## src/rtl/clken_pkg.sv

```systemverilog
// rtl/clken_pkg.sv - shared widths and defaults for the tick-enable generator
package clken_pkg;

  // Default divisor/counter width in bits
  localparam int CW_DEF = 32;

  // Default divisor: 2 Hz tick and 1 Hz square wave from a 100 MHz clock
  localparam int DIV_INIT_DEF = 49999999;

  // Largest supported channel count and the width of a channel index
  localparam int NCH_MAX = 8;
  localparam int CH_W    = 3;

endpackage

```

## src/rtl/clken_chan.sv

```systemverilog
// rtl/clken_chan.sv - one tick channel: counter, active/pending divisor, tick and square wave
module clken_chan
  import clken_pkg::*;
#(
  parameter int            CW       = CW_DEF,
  parameter logic [CW-1:0] DIV_INIT = CW'(DIV_INIT_DEF)
) (
  input  logic          clk,
  input  logic          clr,
  input  logic          en,
  input  logic          resync,
  input  logic          wr,
  input  logic [CW-1:0] wr_div,
  output logic          tick,
  output logic          sq
);

  logic [CW-1:0] cnt_q, cnt_d;
  logic [CW-1:0] div_act_q, div_act_d;
  logic [CW-1:0] div_pend_q, div_pend_d;
  logic          tick_q, tick_d;
  logic          sq_q, sq_d;

  // Next-state: resync restarts the phase, otherwise count while enabled.
  // The wrap loads the pending divisor as it stood before this edge, so a
  // write landing on the wrap edge only takes effect one period later.
  always_comb begin
    cnt_d      = cnt_q;
    div_act_d  = div_act_q;
    div_pend_d = wr ? wr_div : div_pend_q;
    tick_d     = 1'b0;
    sq_d       = sq_q;
    if (resync) begin
      cnt_d     = '0;
      sq_d      = 1'b0;
      div_act_d = wr ? wr_div : div_pend_q;
    end else if (en) begin
      if (cnt_q == div_act_q) begin
        cnt_d     = '0;
        tick_d    = 1'b1;
        sq_d      = ~sq_q;
        div_act_d = div_pend_q;
      end else begin
        cnt_d = cnt_q + CW'(1);
      end
    end
  end

  // State registers with synchronous clear back to the reset divisor
  always_ff @(posedge clk) begin
    if (clr) begin
      cnt_q      <= '0;
      div_act_q  <= DIV_INIT;
      div_pend_q <= DIV_INIT;
      tick_q     <= 1'b0;
      sq_q       <= 1'b0;
    end else begin
      cnt_q      <= cnt_d;
      div_act_q  <= div_act_d;
      div_pend_q <= div_pend_d;
      tick_q     <= tick_d;
      sq_q       <= sq_d;
    end
  end

  assign tick = tick_q;
  assign sq   = sq_q;

endmodule

```

## src/rtl/clken_gen.sv

```systemverilog
// rtl/clken_gen.sv - multi-channel programmable clock-enable generator
module clken_gen
  import clken_pkg::*;
#(
  parameter int            NCH      = 3,
  parameter int            CW       = CW_DEF,
  parameter logic [CW-1:0] DIV_INIT = CW'(DIV_INIT_DEF)
) (
  input  logic            clk,
  input  logic            clr,
  input  logic            en,
  input  logic            resync,
  input  logic            cfg_wr,
  input  logic [CH_W-1:0] cfg_ch,
  input  logic [CW-1:0]   cfg_div,
  output logic            cfg_ack,
  output logic            cfg_err,
  output logic [NCH-1:0]  tick,
  output logic [NCH-1:0]  sq
);

  // Channel count widened by one bit so NCH_MAX itself is representable
  localparam logic [CH_W:0] NCH_L = (CH_W + 1)'(NCH);

  logic cfg_bad;
  logic cfg_ack_q, cfg_ack_d;
  logic cfg_err_q, cfg_err_d;

  assign cfg_bad = ({1'b0, cfg_ch} >= NCH_L);

  // Acknowledge every write; flag writes aimed at a channel that does not exist
  always_comb begin
    cfg_ack_d = cfg_wr;
    cfg_err_d = cfg_wr & cfg_bad;
  end

  // Ack/err pulse one cycle after the write strobe
  always_ff @(posedge clk) begin
    if (clr) begin
      cfg_ack_q <= 1'b0;
      cfg_err_q <= 1'b0;
    end else begin
      cfg_ack_q <= cfg_ack_d;
      cfg_err_q <= cfg_err_d;
    end
  end

  assign cfg_ack = cfg_ack_q;
  assign cfg_err = cfg_err_q;

  for (genvar i = 0; i < NCH; i++) begin : g_ch
    logic ch_wr;
    assign ch_wr = cfg_wr & (cfg_ch == CH_W'(i));

    clken_chan #(
      .CW       (CW),
      .DIV_INIT (DIV_INIT)
    ) u_chan (
      .clk    (clk),
      .clr    (clr),
      .en     (en),
      .resync (resync),
      .wr     (ch_wr),
      .wr_div (cfg_div),
      .tick   (tick[i]),
      .sq     (sq[i])
    );
  end

endmodule

```

## config.mk

```make
export PLATFORM = ihp-sg13g2
export DESIGN_NAME = clken_gen
export DESIGN_NICKNAME = d
export VERILOG_FILES = /design/src/rtl/clken_pkg.sv /design/src/rtl/clken_chan.sv /design/src/rtl/clken_gen.sv
export SDC_FILE = /design/constraint.sdc
export NUM_CORES = 1
export LEC_CHECK = 0
export BUFFER_PORTS_ARGS = -buffer_cell sg13g2_buf_4
export CAP_MARGIN = 10
export CORE_ASPECT_RATIO = 0.7
export CORE_MARGIN = 24
export CORE_UTILIZATION = 55
export CTS_BUF_LIST = sg13g2_buf_8
export CTS_CLUSTER_DIAMETER = 120
export DETAILED_ROUTE_END_ITERATION = 10
export PLACE_DENSITY = 0.77
export SYNTH_ARGS = -nofsm -noshare
export SYNTH_HDL_FRONTEND = slang
export SYNTH_SLANG_ARGS = --single-unit
```

## constraint.sdc

```tcl
create_clock -name clk -period 1.5 [get_ports clk]
set_input_delay 0.3 -clock clk [delete_from_list [all_inputs] [get_ports clk]]
set_output_delay 0.3 -clock clk [all_outputs]
set_load 0.005 [all_outputs]
```

# --- After elaboration in Yosys (flattened, before gate mapping) ---
# Index checks and enable logic that the tools add are counted.
totals:
  in_bits: 40
  output_inout_bits: 8
  ff_bits: 296
  word_cells: 65
op_classes:
  n_addsub: 3
  bitwise_logic: 8
  mux: 18
  n_reduce_logical: 13
  magnitude_cmp: 1
  n_eq_ne: 5
op_table:
  columns: ["cell", "n"]
  rows:
  - ["two-way mux 32 bit", 15]
  - ["adder 32 x 1 -> 32 bit (second input constant)", 3]
  - ["== test 32 bit", 3]
  - ["AND reduction 2 bit", 6]
  - ["nonzero test 2 bit", 4]
  - ["AND 1 bit", 4]
  - ["NOT 1 bit", 4]
  - ["== test 3 x 1 -> 1 bit (second input constant)", 1]
  - ["== test 3 x 2 -> 1 bit (second input constant)", 1]
  - ["greater-or-equal comparator 3 x 2 -> 1 bit (second input constant)", 1]
  - ["logical NOT 3 bit", 1]
  - ["two-way mux 1 bit", 3]
  - ["OR reduction 3 bit", 1]
  - ["OR reduction 2 bit", 1]

# --- Depth between registers and ports, before layout ---
depth:
  ltp_word: 4
  ltp_mapped: 10
  mapped_depth_nobuf: 6

# --- Cells and area by module ---
# Synthesis repeated with hierarchy kept, for this count alone.
unflattened:
  cells_unflattened: 2349
  hier_area_um2: 35794.4
modules_own_cells:
  columns: ["module", "area_per_inst_um2", "cells_per_inst", "instances", "seq_area_each_um2"]
  rows:
  - ["clken_chan", 11870.4, 779, 3, 4800.9]
  - ["clken_gen", 183.3, 12, 1, 98.0]

# --- Worst setup path before layout ---
# No wires, ideal clock.
synth_path:
  kind: "input to register"
  from: "input en"
  to: "register g_ch[1].u_chan.cnt_q[31]"
  t_arrival_ns: 1.365
  setup_time_ns: 0.121
  required_ns: 1.379
  cell_stages: 8
  slack_ns: 0.014
  n_path_buf: 2
  path_cell_list: "buf_8 > and4_1 > buf_4 > nand3_1 > nor4_2 > nand4_1 > or3_1 > a21oi_2"
synth_rtl:
  columns: ["element", "line_no", "rtl"]
  rows:
  - ["start: declaration", "clken_gen.sv:11", "input logic en,"]
  - ["end signal: assignment", "clken_chan.sv:58", "cnt_q <= cnt_d;"]
  - ["end: declaration", "clken_chan.sv:18", "logic [CW-1:0] cnt_q, cnt_d;"]

# --- Final worst setup path ---
layout_path:
  from: "register g_ch[0].u_chan.div_act_q[6]"
  to: "register g_ch[0].u_chan.cnt_q[16]"
layout_between:
  elab_chain_len: 2
layout_rtl:
  columns: ["element", "line_no", "rtl"]
  rows:
  - ["start: declaration", "clken_chan.sv:19", "logic [CW-1:0] div_act_q, div_act_d;"]
  - ["start signal: assignment", "clken_chan.sv:59", "div_act_q <= div_act_d;"]
  - ["== test 32 bit", "clken_chan.sv:38", "if (cnt_q == div_act_q) begin"]
  - ["two-way mux 32 bit", "clken_chan.sv:38", null]
  - ["end signal: assignment", "clken_chan.sv:58", null]
  - ["end: declaration", "clken_chan.sv:18", null]
# No other way between the ends.
# A chain may end at the register's enable or synchronous reset.

==> summary.txt <==
Yosys
  – Mux share of post-synthesis cell area: 0.04559
  – Simple-Gate Fraction of Synth Area: 0.2589
  – Top cell type's share of synthesized area: 0.5040
  – Avg Inst Size Synth: 17.27 um2
  – Number of synthesized register bits: between 200 and 300
  – Synth top area cells: dfrbpq_1 (50%), xor2_1 (5.5%), nor2_1 (5.0%)
  – Post-synthesis compound-gate area fraction: 0.03336
  – Commonest cells in the netlist: dfrbpq_1 (296), nor2_1 (198), xor2_1 (110)
  – Xor and xnor area share after synthesis: 0.09686
  – Main synth FF type: dfrbpq_1
  – Mapped Area: about 0.029 mm2
  – Count of cell types in the netlist: 32
  – Largest family of logic cells by synthesized area: simple AND/OR/NAND/NOR gates
  – Most frequent cell after synthesis: dfrbpq_1
  – Post-Synthesis Cells: roughly 1700
  – Sequential fraction of the synthesis area: 0.5040
  – Synth warn: 1
  – Dominant cell type by area after synthesis: dfrbpq_1

Clocking
  – # clock sinks: between 200 and 300
  – Clock tree from TritonCTS: done
  – Root buffer cell: buf_8
  – CTS clk-pin slew, worst paths: approximately 0.03 ns
  – Clock Latency Late Sink: ~0.29 ns
  – Num CTS Buffers: 46
  – Clock Tree Buf Depth: 3
  – H-tree depth: 3
  – Hold_buf cts: 0

Pwr
  – VDD IR max: between 6000 and 7000 uV
  – Final Power: ~16 mW
  – Pwr per Cell Area: 442.8 mW/mm2
  – Leak Pwr: around 1100 nW

Floorplan
  – I/O pin count: 48
  – Core area: approximately 0.051 mm2
  – # rows: 49
  – N_taps: 0
  – Die width: ~320 um
  – Die area: around 0.077 mm2
  – Die height: about 240 um
  – Initial Util: 0.5688

STA
  – Final Critical Period: about 1.6 ns
  – Slew Viols, Final: 0
  – Setup ws final: -0.1422 ns
  – Max-fanout violation count: 0
  – Finish-stage setup viols: about 170
  – Worst hold slack: between 0.15 and 0.2 ns
  – Slew margin rel.: 0.8435
  – Worst Tran Pin Value: 0.3924 ns
  – Final Hold Viols: 0
  – F_max: 608.9 MHz
  – RSZ-0062 raised after global routing: true
  – Post-route clock period utilization: 1.095
  – Worst clock skew: slightly below 0.01 ns

GRT
  – Largest net degree at the start of global routing: 9
  – All-Layer GR Usage: 0.09465
  – Initial antenna violation count: 0
  – GRT overflow: 0
  – Vias in the first global route: between 10000 and 15000
  – Global-route wire length before repair: between 80 and 90 mm

Setup path
  – Worst reg2reg path depth: 10
  – Largest stage delay, worst path: roughly 0.25 ns
  – Crit Path Category: register to register
  – Crit path from: g_ch[0].u_chan.div_act_q[6]
  – Critical path's most frequent cell: buf_8
  – Worst EP required: 1.68 ns
  – Crit. End Element: register
  – Crit-path cells: xor2_1, nor4_1, nand2_2, nor4_2, buf_2, buf_8, nand2b_2, buf_8, buf_1, nor2_2
  – Crit start category: register
  – CP arrival: between 1.5 and 2 ns
  – Crit path max fanout: 8
  – Slowest cell on crit path: nor4_1
  – Worst R2R Start: g_ch[0].u_chan.div_act_q[6]

Detailed routing
  – Vias per cell: 5.538
  – First-pass detailed-route iteration total: 4
  – Wire per inst: between 20 and 30 um
  – Vias post-DR: roughly 12000
  – Post-route DRC: 0
  – Final wirelength: about 59 mm
  – DRT antenna net count: 0
  – Starting DRT DRC Count: ~590

Placement
  – RD Place Congestion: 0.4912
  – Input/output buffers: 47
  – Final HPWL from detailed placement: 43.53 mm

Final layout
  – Share of layout cells above drive strength 1: 0.1869
  – Ant. Diodes: 0
  – Footprint of the multi-input gates: ~0.013 mm2
  – Fin nets: between 2000 and 2500
  – Layout area overhead: 27.02%
  – Layout fillers: around 2200
  – Seq. cell area: ~0.015 mm2

Hold path
  – Hold path cells: 2
  – Hold crit path type: primary input to register
  – Hold_sp: cfg_wr

Run
  – Max-Cap Viols: 0

Outcome
  – Failing checks: negative setup slack
  – Status: finished with violations
routing by layer:
layer	vias to the layer above	global-route usage	wire length [um]
Metal5	-	0	3
Metal4	2	0.0007685	1271
Metal3	217	0.1703	27700
Metal2	5630	0.2108	30000
Metal1	6535	-	-
stage by stage:
stage	instance area [um2]	TNS, ns	util	setup WS [ns]	std cells
after floorplan	30910	0	-	0.01393	1961
after global placement	32530	-7.542	0.6431	-0.1085	2118
after detailed placement	32530	-11.71	0.6431	-0.1504	2118
after CTS	34410	-1.488	0.6803	-0.06800	2202
after global routing	36550	-31.36	0.7225	-0.2498	2236
final	36550	-11.03	0.7225	-0.1422	2236
layout by cell type, fill, tap and decap left out, types with 53 or more instances in the layout:
cell type,Yosys,final
or2_1,57,57
buf_8,18,82
dfrbpq_1,296,269
tiehi,1,296
xor2_1,110,110
buf_1,83,216
inv_1,53,53
mux2_1,69,69
and2_1,96,96
nor3_2,9,66
nor2_1,198,114
nand2_1,84,82
nor2b_1,58,57
nor2_2,0,84
xnor2_1,82,82
buf_4,8,59
nand3_1,67,67
what timing repair did:
action | in CTS | in global routing
setup buffers | 35 | 36
endpoints found under the hold margin | 0 | 0
pin swaps | 44 | 164
endpoints found under the setup margin | 184 | 193
gates resized for setup | 74 | 232
sequential cells by signal, summed over array words and instances (netlist names):
signal	flops
cfg_ack	1
g_ch.u_chan.sq	3
g_ch.u_chan.cnt_q	96
g_ch.u_chan.tick	3
g_ch.u_chan.div_act_q	96
g_ch.u_chan.div_pend_q	96
cfg_err	1
area by class of cell:
| cell class | instances | area share |
|---|---|---|
| tie | 296 | 0.05878 |
| timing repair buffer | 367 | 0.1350 |
| multi-input combinational | 1175 | 0.3686 |
| inverter | 53 | 0.007894 |
| sequential | 296 | 0.3981 |
| clock buffer | 49 | 0.03162 |
logic make-up (layout without fill, tap and decap cells):
kind of cell           after synthesis  count (layout)
multiplexers                        72              72
flip-flops                         296             296
buffers and inverters              194             469
other                                1             296
AND/OR/NAND/NOR                    817             817
AO/OA/AOI/OAI                       94              94
XOR/XNOR                           192             192
worst paths after layout:
check | to | slack [ns]
hold / removal | cfg_ack | 0.18
hold reg to reg | g_ch[1].u_chan.div_act_q[25] | 0.32
setup / recovery | g_ch[0].u_chan.cnt_q[16] | -0.14
setup reg to reg | g_ch[0].u_chan.cnt_q[16] | -0.14
critical path, delay by kind of cell, from the launching register on:
kind                   cells  cell delay [ns]
flip-flops                 1             0.21
AND/OR/NAND/NOR            5             0.74
XOR/XNOR                   1             0.13
buffers and inverters      4             0.45
where the power goes:
part,internal (mW),switching (mW)
registers,10.6,0.116
logic,0.469,0.587
clock network,2.41,2.01
total,13.5,2.72
No activity file was read; power rests on OpenSTA's default activity.
